## src/rtl/scs8hd_norbb_pkg.sv

```systemverilog
// Shared types and helpers for the multi-channel NOR-with-inverted-inputs pipeline.
// Optional hit counters are enabled by defining SCS8HD_NORBB_HITCNT_EN.
package scs8hd_norbb_pkg;

  typedef enum logic [1:0] {
    OCC_EMPTY = 2'd0,
    OCC_ONE   = 2'd1,
    OCC_FULL  = 2'd2
  } occ_e;

  // Channel operands are zero-extended to this width before evaluation.
  localparam int unsigned EVAL_MAX_W = 32;

  // Widest counter whose all-ones saturation value the helper below can produce.
  localparam int unsigned SAT_MAX_W = 32;

  // All-ones value of a w-bit counter, i.e. its saturation point (w <= SAT_MAX_W).
  function automatic logic [SAT_MAX_W-1:0] sat_value(input int unsigned w);
    logic [SAT_MAX_W-1:0] v;
    v = {SAT_MAX_W{1'b0}};
    for (int unsigned i = 0; i < SAT_MAX_W; i++) begin
      if (i < w) begin
        v[i] = 1'b1;
      end else begin
        v[i] = 1'b0;
      end
    end
    return v;
  endfunction

  // One channel: NOR of the first na bits of a, AND of the first nb bits of bn.
  function automatic logic norbb_eval(input logic [EVAL_MAX_W-1:0] a,
                                      input logic [EVAL_MAX_W-1:0] bn,
                                      input int unsigned na,
                                      input int unsigned nb);
    logic a_any;
    logic bn_all;
    a_any  = 1'b0;
    bn_all = 1'b1;
    for (int unsigned i = 0; i < EVAL_MAX_W; i++) begin
      if (i < na) begin
        a_any = a_any | a[i];
      end else begin
        a_any = a_any;
      end
      if (i < nb) begin
        bn_all = bn_all & bn[i];
      end else begin
        bn_all = bn_all;
      end
    end
    return ~a_any & bn_all;
  endfunction

endpackage

```

## src/rtl/scs8hd_norbb_skid.sv

```systemverilog
// Generic 2-entry in-order valid/ready skid buffer with registered in_ready/out_valid.
// The head register is cleared when the buffer drains, so out_data is 0 while empty.
module scs8hd_norbb_skid
  import scs8hd_norbb_pkg::*;
#(
  parameter int unsigned W = 4
) (
  input  logic         clk,
  input  logic         rst,
  input  logic         in_valid,
  output logic         in_ready,
  input  logic [W-1:0] in_data,
  output logic         out_valid,
  input  logic         out_ready,
  output logic [W-1:0] out_data
);

  occ_e         state_r, next_state_s;
  logic [W-1:0] head_r, next_head_s;
  logic [W-1:0] tail_r, next_tail_s;
  logic         in_ready_r;
  logic         out_valid_r;
  logic         push_s;
  logic         pop_s;

  assign push_s    = in_valid & in_ready_r;
  assign pop_s     = out_valid_r & out_ready;
  assign in_ready  = in_ready_r;
  assign out_valid = out_valid_r;
  assign out_data  = head_r;

  // Occupancy next-state and storage steering.
  always_comb begin
    next_state_s = state_r;
    next_head_s  = head_r;
    next_tail_s  = tail_r;
    case (state_r)
      OCC_EMPTY: begin
        if (push_s) begin
          next_head_s  = in_data;
          next_state_s = OCC_ONE;
        end else begin
          next_state_s = OCC_EMPTY;
        end
      end
      OCC_ONE: begin
        if (push_s && pop_s) begin
          next_head_s = in_data;
        end else if (push_s) begin
          next_tail_s  = in_data;
          next_state_s = OCC_FULL;
        end else if (pop_s) begin
          next_head_s  = {W{1'b0}};
          next_state_s = OCC_EMPTY;
        end else begin
          next_state_s = OCC_ONE;
        end
      end
      OCC_FULL: begin
        if (pop_s) begin
          next_head_s  = tail_r;
          next_tail_s  = {W{1'b0}};
          next_state_s = OCC_ONE;
        end else begin
          next_state_s = OCC_FULL;
        end
      end
      default: begin
        next_head_s  = {W{1'b0}};
        next_tail_s  = {W{1'b0}};
        next_state_s = OCC_EMPTY;
      end
    endcase
  end

  // State, storage and handshake flags; flags are derived from the next occupancy.
  always_ff @(posedge clk or posedge rst) begin
    if (rst) begin
      state_r     <= OCC_EMPTY;
      head_r      <= {W{1'b0}};
      tail_r      <= {W{1'b0}};
      in_ready_r  <= 1'b0;
      out_valid_r <= 1'b0;
    end else begin
      state_r     <= next_state_s;
      head_r      <= next_head_s;
      tail_r      <= next_tail_s;
      in_ready_r  <= (next_state_s != OCC_FULL);
      out_valid_r <= (next_state_s != OCC_EMPTY);
    end
  end

endmodule

```

## src/rtl/scs8hd_norbb_pipe.sv

```systemverilog
// CH-channel Y = ~|A & (&BN) evaluated on push and held in a 2-entry skid buffer.
// Define SCS8HD_NORBB_HITCNT_EN to add per-channel saturating hit counters.
module scs8hd_norbb_pipe
  import scs8hd_norbb_pkg::*;
#(
  parameter int unsigned CH    = 4,
  parameter int unsigned NA    = 2,
  parameter int unsigned NB    = 2,
  parameter int unsigned CNT_W = 8
) (
  input  logic                CLK,
  input  logic                RESET,
  input  logic                IN_VALID,
  output logic                IN_READY,
  input  logic [CH*NA-1:0]    A,
  input  logic [CH*NB-1:0]    BN,
  output logic                OUT_VALID,
  input  logic                OUT_READY,
  output logic [CH-1:0]       Y,
  output logic                ANY_Y,
  input  logic                CNT_CLR,
  output logic [CH*CNT_W-1:0] HIT_CNT
);

  logic [CH-1:0] y_eval_s;
  logic [CH-1:0] head_s;

  // Per-channel evaluation of the incoming sample.
  always_comb begin
    logic [EVAL_MAX_W-1:0] a_ext;
    logic [EVAL_MAX_W-1:0] bn_ext;
    y_eval_s = {CH{1'b0}};
    for (int unsigned c = 0; c < CH; c++) begin
      a_ext            = {EVAL_MAX_W{1'b0}};
      bn_ext           = {EVAL_MAX_W{1'b0}};
      a_ext[NA-1:0]    = A[c*NA +: NA];
      bn_ext[NB-1:0]   = BN[c*NB +: NB];
      y_eval_s[c]      = norbb_eval(a_ext, bn_ext, NA, NB);
    end
  end

  scs8hd_norbb_skid #(.W(CH)) u_skid (
    .clk       (CLK),
    .rst       (RESET),
    .in_valid  (IN_VALID),
    .in_ready  (IN_READY),
    .in_data   (y_eval_s),
    .out_valid (OUT_VALID),
    .out_ready (OUT_READY),
    .out_data  (head_s)
  );

  assign Y     = head_s;
  assign ANY_Y = |head_s;

`ifdef SCS8HD_NORBB_HITCNT_EN
  localparam logic [SAT_MAX_W-1:0] CNT_SAT_FULL = sat_value(CNT_W);
  localparam logic [CNT_W-1:0]     CNT_SAT      = CNT_SAT_FULL[CNT_W-1:0];
  localparam logic [CNT_W-1:0]     CNT_ONE      = CNT_W'(1'b1);

  logic          pop_s;
  logic [CNT_W-1:0] cnt_r [CH];

  assign pop_s = OUT_VALID & OUT_READY;

  // Saturating hit counters; clear wins over a same-edge increment.
  always_ff @(posedge CLK or posedge RESET) begin
    if (RESET) begin
      for (int unsigned c = 0; c < CH; c++) begin
        cnt_r[c] <= {CNT_W{1'b0}};
      end
    end else begin
      for (int unsigned c = 0; c < CH; c++) begin
        if (CNT_CLR) begin
          cnt_r[c] <= {CNT_W{1'b0}};
        end else if (pop_s && head_s[c] && (cnt_r[c] != CNT_SAT)) begin
          cnt_r[c] <= cnt_r[c] + CNT_ONE;
        end else begin
          cnt_r[c] <= cnt_r[c];
        end
      end
    end
  end

  // Flatten counters onto the output bus.
  always_comb begin
    HIT_CNT = {(CH*CNT_W){1'b0}};
    for (int unsigned c = 0; c < CH; c++) begin
      HIT_CNT[c*CNT_W +: CNT_W] = cnt_r[c];
    end
  end
`else
  logic unused_cnt_clr_s;

  assign unused_cnt_clr_s = CNT_CLR;
  assign HIT_CNT          = {(CH*CNT_W){1'b0}};
`endif

endmodule

```

## config.mk

```make
export PLATFORM = ihp-sg13g2
export DESIGN_NAME = scs8hd_norbb_pipe
export DESIGN_NICKNAME = d
export VERILOG_FILES = /design/src/rtl/scs8hd_norbb_pkg.sv /design/src/rtl/scs8hd_norbb_skid.sv /design/src/rtl/scs8hd_norbb_pipe.sv
export SDC_FILE = /design/constraint.sdc
export NUM_CORES = 1
export LEC_CHECK = 0
export ABC_AREA = 1
export BUFFER_PORTS_ARGS = -buffer_cell sg13g2_buf_4
export CAP_MARGIN = 20
export CORE_AREA = 22 22 85 88
export DETAILED_ROUTE_END_ITERATION = 8
export DIE_AREA = 0 0 107 110
export PLACE_DENSITY_LB_ADDON = 0.3
export SLEW_MARGIN = 20
export SYNTH_ARGS = -nofsm -noshare
export SYNTH_HDL_FRONTEND = slang
export SYNTH_SLANG_ARGS = --single-unit
```

## constraint.sdc

```tcl
create_clock -name CLK -period 0.9 [get_ports CLK]
set_clock_uncertainty 0.2 [all_clocks]
set_input_delay 0.09 -clock CLK [delete_from_list [all_inputs] [get_ports CLK]]
set_output_delay 0.09 -clock CLK [all_outputs]
set_load 0.05 [all_outputs]
```

==> results of run 1 <==
## worst max-delay path, cell delays in order, from the launching register on
cell,delay [ns]
dfrbpq_2,0.23
buf_8,0.09
inv_4,0.02
o21ai_1,0.10
nand2_2,0.15
o21ai_1,0.12
## timing repair
item | CTS | global route
setup buffers | 7 | 0
pin swaps | 12 | 3
setup endpoints to repair | 13 | 16
gates resized for setup | 12 | 8
hold endpoints to repair | 3 | 1
## power by group through the flow
stage | registers (mW) | clock network, mW | logic [mW]
3_5_place_dp | 1.10 | 0 | 1.30
2_1_floorplan | 1.26 | 0 | 0.703
6_report | 1.09 | 0.178 | 1.57
5_1_grt | 1.11 | 0.205 | 1.69
3_3_place_gp | 1.09 | 0 | 1.26
4_1_cts | 1.09 | 0.185 | 1.46
## sequential cells by signal, summed over array words and instances, names as in the netlist
signal            count
u_skid.out_data       4
u_skid.tail_r         4
u_skid.in_ready       1
u_skid.out_valid      1
u_skid.state_r        2
## metal layers
| layer | global-route usage, % | vias to the layer above | part of all wire (%) |
|---|---|---|---|
| Metal1 | - | 437 | - |
| Metal2 | 13.1 | 328 | 61 |
| Metal3 | 6.50 | 15 | 38 |
| Metal4 | 0 | 0 | 1.5 |
| Metal5 | 0 | - | 0 |
## cell families after synthesis
kind of cell | after synthesis | share of synthesized area, %
DFF | 12 | 39.6
and+or+nand+nor | 62 | 34.3
buffers and inverters | 43 | 21.4
AOI/OAI and AO/OA | 7 | 4.27
other | 1 | 0.488
## metrics by stage
| stage | TNS (ns) | util, % |
|---|---|---|
| after floorplan | -0.564 | - |
| after global placement | -0.621 | 49.1 |
| after detailed placement | -0.991 | 49.1 |
| after CTS | -0.944 | 52.2 |
| after global routing | -1.77 | 53.2 |
| final | -1.13 | 53.2 |
## area by class of cell
class | instances | area share [%]
flip-flops and latches | 12 | 28.0
clock buffers | 4 | 1.60
multi-input cells | 69 | 28.3
repair buffers | 48 | 28.3
inverters | 10 | 3.04
tie cells | 32 | 10.8
## synth_stat cells, drive strengths merged
cell type	count	area [µm²]
o21ai	6	54.4
nand3	12	109
nor2	19	142
tielo	1	7.26
or4	1	14.5
buf	33	256
nor2b	2	18.1
dfrbpq	12	588
nand2b	4	36.3
nor3	3	27.2
inv	10	61.7
nand2	21	163
a21oi	1	9.07
## path summary, 6_finish.rpt
path | startpoint | endpoint | cells past startpoint | slack [ns]
setup reg to reg | u_skid.state_r[1] | u_skid.tail_r[3] | 5 | -0.14
max in group asynchronous | RESET | u_skid.tail_r[1] | 3 | 0.39
min in group asynchronous | RESET | u_skid.state_r[0] | 3 | 0.07
hold / removal | BN[2] | u_skid.tail_r[1] | 4 | -0.008
hold reg to reg | u_skid.tail_r[1] | u_skid.tail_r[1] | 2 | 0.10
setup / recovery | u_skid.state_r[1] | u_skid.tail_r[3] | 5 | -0.14
==> results.toml, run 1 <==
[logic_synthesis]
seq_area_frac_synth_pct = 39.6
netlist_area_mm2 = 0.00149
synth.distinct_cells = 18
syn_avg_cell_area_um2 = 11.9
syn_inst = 125
yosysWarnings = 1
synth_seq_cells = 12

[floorplan]
die_y_um = 110
core_mm2 = 0.00404
start_util_pct = 36.8
row_count = 17
ios = 60
die_x_um = 107
die_area_mm2 = 0.0118
nWellTaps = 0

[cts]
cts_buffers = 3
root_buffer = "buf_2"
cts.sinks = 12
insertion_delay_ns = 0.17
clk_pin_slew_ns = 0.06
cts_tree = "built"
htree_levels = 1
clockBufferDepth = 2

[detailed_routing]
metal4WireLength_um = 58
drt_iter0_drc = 65
wl_um = 3890
vias_per_cell = 4.46
avgRoutedWirePerCell_um = 22.2
route.detailed.drc = 0
vias = 780
drtPass1Iterations = 4
ant_nets = 0
wl_metal2_um = 2370
wl_metal3_um = 1460

[timing]
layout_setup_ws_ns = -0.144
fmax_mhz = 958
period_minus_slack_ns = 1.04
rsz0062_at_grt = "true"
hold_violations = 2
fanout_violations = 0
finalSetupViolations = 11
slew_viol_final = 0
relSlewSlack_pct = 94.6
tightest_slew_ns = 0.136
whs_ns = -0.00840
final.period_utilization_pct = 116

[global_route]
grt_pass1_wl_um = 5630
grt_max_degree = 9
grt.overflow.total = 0
antenna_found_initial = 0
gr-usage-all-layers_pct = 4.72
first_global_vias = 786

[pwr]
ir_drop_v = 0.0109
p_int_mw = 1.72
switchingPower_mw = 1.12
swShare_pct = 39.5
power.leakage_nw = 132
pwr-share-seq_pct = 38.6
power_frac_clock_pct = 6.3
power_density_mw_per_mm2 = 1320
power_frac_comb_pct = 55.2
power.total_mw = 2.84

[finish]
seqCellArea_um2 = 602
nNetsFinal = 197
fin_area_mm2 = 0.00215
final_common_cell = "tielo"
multi_input_area_um2 = 608
antenna_cells = 0
fillers = 240
synthToLayoutAreaGrowth_pct = 44.7
fin_cells = 175
drive_gt1_share_pct = 35.4
final_cell_mix = "32 x tielo, 23 x buf_4, 15 x nor2_1, 15 x buf_1, 13 x nand2_1"

[status]
status = "complete, but fails checks"
violations = "negative hold slack, negative setup slack"

[place]
dp.cells = 166
io_buffers = 26
pre_cts_ws_ns = -0.151
gp_congestion = 0.567
dpl-instance-area_mm2 = 0.00198
dpl.hpwl_um = 3280

[setup_path]
crit_arrival_ns = 0.88
criticalPathCategory = "flip-flop to flip-flop"
required_ns = 0.74
end_kind = "flip-flop"
cp_max_fo = 8
critPathLaunchType = "flip-flop"

[hold_path]
worstHoldPathType = "input pin to flip-flop"

[job]
cap_violations = 0
No activity file was read; power rests on OpenSTA's default activity.
==> inputs of run 2 (changes only) <==
SETUP_SLACK_MARGIN = 0.2   (was unset)
==> results.toml, run 2 (synthesis gave the netlist of run 1 again) <==
[job]
cap_violations = 0

[global_route]
first_global_vias = 861
antenna_found_initial = 0
grt.overflow.total = 0
grt_pass1_wl_um = 5970
gr-usage-all-layers_pct = 4.82
grt_max_degree = 9

[place]
io_buffers = 26
dpl.hpwl_um = 3200
gp_congestion = 0.571
dp.cells = 165

[timing]
tightest_slew_ns = 0.210
rsz0062_at_grt = "true"
final.period_utilization_pct = 118
fmax_mhz = 941
slew_viol_final = 0
hold_violations = 4
period_minus_slack_ns = 1.06
finalSetupViolations = 11
layout_setup_ws_ns = -0.163
relSlewSlack_pct = 91.6
fanout_violations = 0
whs_ns = -0.0105

[finish]
antenna_cells = 0
seqCellArea_um2 = 602
final_cell_mix = "32 x tielo, 20 x buf_4, 17 x buf_1, 14 x nor2_1, 14 x nand2_1"
multi_input_area_um2 = 608
final_common_cell = "tielo"
fin_cells = 181
fillers = 223
drive_gt1_share_pct = 37.0
synthToLayoutAreaGrowth_pct = 58.4
nNetsFinal = 203

[cts]
insertion_delay_ns = 0.17
root_buffer = "buf_2"
cts_buffers = 3
cts.sinks = 12
clockBufferDepth = 2
htree_levels = 1
cts_tree = "built"
clk_pin_slew_ns = 0.08

[hold_path]
worstHoldPathType = "input pin to flip-flop"

[setup_path]
cp_max_fo = 4
critPathLaunchType = "flip-flop"
worstPathCellList = "buf_8 > inv_4 > o21ai_1 > nand2_2 > buf_1 > o21ai_1"
regToRegSetupSlack_ns = -0.16
critical_path.max_stage_delay_ns = 0.24
criticalPathCategory = "flip-flop to flip-flop"
worst_path_most_repeated_cell = "o21ai_1"
cpMaxStageDelayCell = "dfrbpq_2"
crit_arrival_ns = 0.91
required_ns = 0.75
path_buf_inv = 3
crit_family = "flip-flops"
end_kind = "flip-flop"

[floorplan]
die_area_mm2 = 0.0118
core_mm2 = 0.00404
die_x_um = 107
die_y_um = 110
nWellTaps = 0
ios = 60
start_util_pct = 36.8
row_count = 17

[pwr]
power_density_mw_per_mm2 = 1330
ir_drop_v = 0.0212
power.leakage_nw = 125

[status]
violations = "negative hold slack, negative setup slack"
status = "complete, but fails checks"

[detailed_routing]
vias = 778
vias_per_cell = 4.30
avgRoutedWirePerCell_um = 22.1
ant_nets = 0
drt_iter0_drc = 67
wl_um = 3990
route.detailed.drc = 0
drtPass1Iterations = 4
-- run 2: cell count changes in the layout (fill, tap and decap cells not counted) --
cell	change
inv_1	-1
buf_4	-3
buf_1	+2
nand2_1	+1
nand2_2	-1
buf_8	+4
buf_16	+3
nor2_1	-1
nor2_2	+1
inv_2	+1
-- run 2: report_power, final --
part           internal (mW)  total (mW)  switching [mW]
logic                  0.886        1.84           0.959
registers               1.00        1.10          0.0962
clock network         0.0792       0.193           0.113
-- run 2: metrics by stage --
stage	power (mW)	setup slack, ns	cell area (µm²)	setup TNS, ns	utilization, %
2_1_floorplan	1.98	-0.0823	1740	-0.564	-
3_3_place_gp	2.37	-0.113	2000	-0.683	49.5
3_5_place_dp	2.39	-0.154	2000	-0.983	49.5
4_1_cts	2.93	-0.148	2230	-1.23	55.2
5_1_grt	3.32	-0.223	2350	-2.06	58.2
6_report	3.14	-0.163	2350	-1.28	58.2
-- run 2: layout make-up --
| cell class | instances | area share (%) |
|---|---|---|
| inverter | 10 | 2.85 |
| multi-input combinational | 69 | 25.8 |
| clock buffer | 4 | 1.46 |
| sequential | 12 | 25.6 |
| tie | 32 | 9.87 |
| timing repair buffer | 54 | 34.4 |
-- run 2: per-layer routing --
layer,wire length [µm],up-vias,GRT usage [%]
Metal1,-,449,-
Metal4,46,0,0
Metal5,0,-,0
Metal2,2490,317,13.1
Metal3,1460,12,6.85
-- run 2: repair_timing --
action                                  in CTS  in global routing
setup buffers                                4                  8
pin swaps                                    8                  7
endpoints found under the setup margin      19                 19
endpoints found under the hold margin        6                  2
gates resized for setup                     17                 12
-- run 2: worst reg2reg max path: stages, from the launching register on --
cell      delay [ns]
dfrbpq_2        0.24
buf_8           0.09
inv_4           0.02
o21ai_1         0.10
nand2_2         0.09
buf_1           0.10
o21ai_1         0.10
-- run 2: path summary, 6_finish.rpt --
check	startpoint	end	cells past startpoint
setup reg to reg	u_skid.state_r[1]	u_skid.tail_r[3]	6
hold reg to reg	u_skid.tail_r[1]	u_skid.tail_r[1]	2
max in group asynchronous	RESET	u_skid.tail_r[1]	3
setup / recovery	u_skid.state_r[1]	u_skid.tail_r[3]	6
hold / removal	BN[2]	u_skid.tail_r[1]	4
min in group asynchronous	RESET	u_skid.state_r[1]	2
==> inputs of run 3 (changes only) <==
clock period = 1.3 ns   (was 0.9 ns; I/O delays follow)
==> results.toml, run 3 (synthesis gave the netlist of run 1 again) <==
[timing]
tightest_slew_ns = 0.217
fmax_mhz = 976
whs_ns = 0.0213
hold_violations = 0
tns_ns = 0
slew_viol_final = 0
rsz0062_at_grt = "true"
layout_setup_ws_ns = 0.275
finalSetupViolations = 0
period_minus_slack_ns = 1.02
relSlewSlack_pct = 91.3
fanout_violations = 0
final.period_utilization_pct = 78.8

[cts]
cts.sinks = 12
cts_tree = "built"
htree_levels = 1
postCtsHoldBufs = 0
insertion_delay_ns = 0.17
clockBufferDepth = 2
cts_buffers = 3
clk_pin_slew_ns = 0.06
root_buffer = "buf_2"

[floorplan]
die_x_um = 107
core_mm2 = 0.00404
nWellTaps = 0
start_util_pct = 36.8
ios = 60
die_area_mm2 = 0.0118
row_count = 17
die_y_um = 110

[finish]
synthToLayoutAreaGrowth_pct = 29.3
fin_area_mm2 = 0.00192
drive_gt1_share_pct = 28.0
utilization_pct = 47.6
nNetsFinal = 180
final_common_cell = "tielo"
final_cell_mix = "32 x tielo, 27 x buf_4, 18 x nand2_1, 16 x nor2_1, 12 x nand3_1"
antenna_cells = 0

[setup_path]
crit_arrival_ns = 0.87
r2r_start = "u_skid.state_r[1]"
worst_path_most_repeated_cell = "buf_2"
reg2regPathDepth = 5
cpMaxStageDelayCell = "dfrbpq_2"
worstPathCellList = "buf_2 > nor2_2 > buf_2 > nand2b_1 > o21ai_1"
r2r_end = "u_skid.tail_r[3]"
regToRegSetupSlack_ns = 0.28
critical_path.max_stage_delay_ns = 0.23
crit_family = "buffers and inverters"
cp_max_fo = 8
path_buf_inv = 2
end_kind = "flip-flop"
criticalPathCategory = "flip-flop to flip-flop"
critPathLaunchType = "flip-flop"
required_ns = 1.14

[detailed_routing]
avgRoutedWirePerCell_um = 22.1
drtPass1Iterations = 4
route.detailed.drc = 0
vias = 694
ant_nets = 0
vias_per_cell = 4.42
drt_iter0_drc = 35
wl_um = 3470

[hold_path]
holdPathStages = 4
hp-start = "BN[0]"
worstHoldPathType = "input pin to flip-flop"
holdPathEnd = "u_skid.tail_r[0]"

[job]
cap_violations = 0

[place]
dpl.hpwl_um = 3030
pre_cts_ws_ns = 0.237
gp_congestion = 0.579
dpl-instance-area_mm2 = 0.00185
io_buffers = 26

[status]
status = "complete, no violations"

[global_route]
grt_max_degree = 9
gr-usage-all-layers_pct = 4.34
first_global_vias = 770
grt.overflow.total = 0
antenna_found_initial = 0
grt_pass1_wl_um = 5250

[pwr]
power.leakage_nw = 145
ir_drop_v = 0.0181
power_density_mw_per_mm2 = 886
## run 3: cell types whose count changed in the layout (fill, tap and decap cells not counted), moves of 3 or more
| cell | previous run | this run |
|---|---|---|
| nand2_1 | 14 | 18 |
| buf_4 | 20 | 27 |
| dfrbpq_1 | 4 | 10 |
| buf_1 | 17 | 1 |
| dfrbpq_2 | 8 | 2 |
| buf_8 | 9 | 0 |
| buf_2 | 9 | 6 |
| nand2_2 | 7 | 3 |
| buf_16 | 3 | 0 |
## run 3: layer usage
metal / global-route usage [%] / wire, µm
Metal4: 0 / 73
Metal3: 6.69 / 1510
Metal5: 0 / 0
Metal2: 11.2 / 1890
## run 3: where the power goes
part	internal, mW	switching [mW]	total (mW)
registers	0.681	0.0667	0.748
clock network	0.0462	0.0719	0.118
logic	0.291	0.546	0.837
## run 3: worst max path at each step
stage / to / startpoint / slack [ns] / cells after the start
floorplan: u_skid.tail_r[0] / u_skid.out_valid / 0.23 / 4
global placement: u_skid.out_data[1] / u_skid.state_r[1] / 0.24 / 7
detailed placement: u_skid.out_data[1] / u_skid.state_r[1] / 0.24 / 7
CTS: u_skid.out_data[2] / u_skid.state_r[1] / 0.20 / 6
global route: u_skid.tail_r[3] / u_skid.out_valid / 0.19 / 4
finish: u_skid.tail_r[3] / u_skid.state_r[1] / 0.28 / 5
## run 3: what timing repair did
action / in CTS / in global routing
resized for setup: 0 / 6
setup endpoints to repair: 0 / 7
endpoints found under the hold margin: 0 / 0
setup buffers: 0 / 3
## run 3: cell type report
cell class | count | area [µm²]
fillers | 238 | 2120
clock buffers | 3 | 27.2
repair buffers | 31 | 426
tie cells | 32 | 232
multi-input cells | 69 | 581
inverters | 10 | 63.5
flip-flops and latches | 12 | 591
## run 3: worst reg2reg max path, stage by stage, from the launching register on
cell and delay [ns]:
dfrbpq_2 0.23, buf_2 0.13, nor2_2 0.09, buf_2 0.11, nand2b_1 0.06, o21ai_1 0.08
## run 3: stage by stage
step / power, mW / std cells
final: 1.70 / 157
after global routing: 1.81 / 157
after CTS: 1.65 / 154
after detailed placement: 1.53 / 151
after global placement: 1.52 / 151
after floorplan: 1.34 / 156
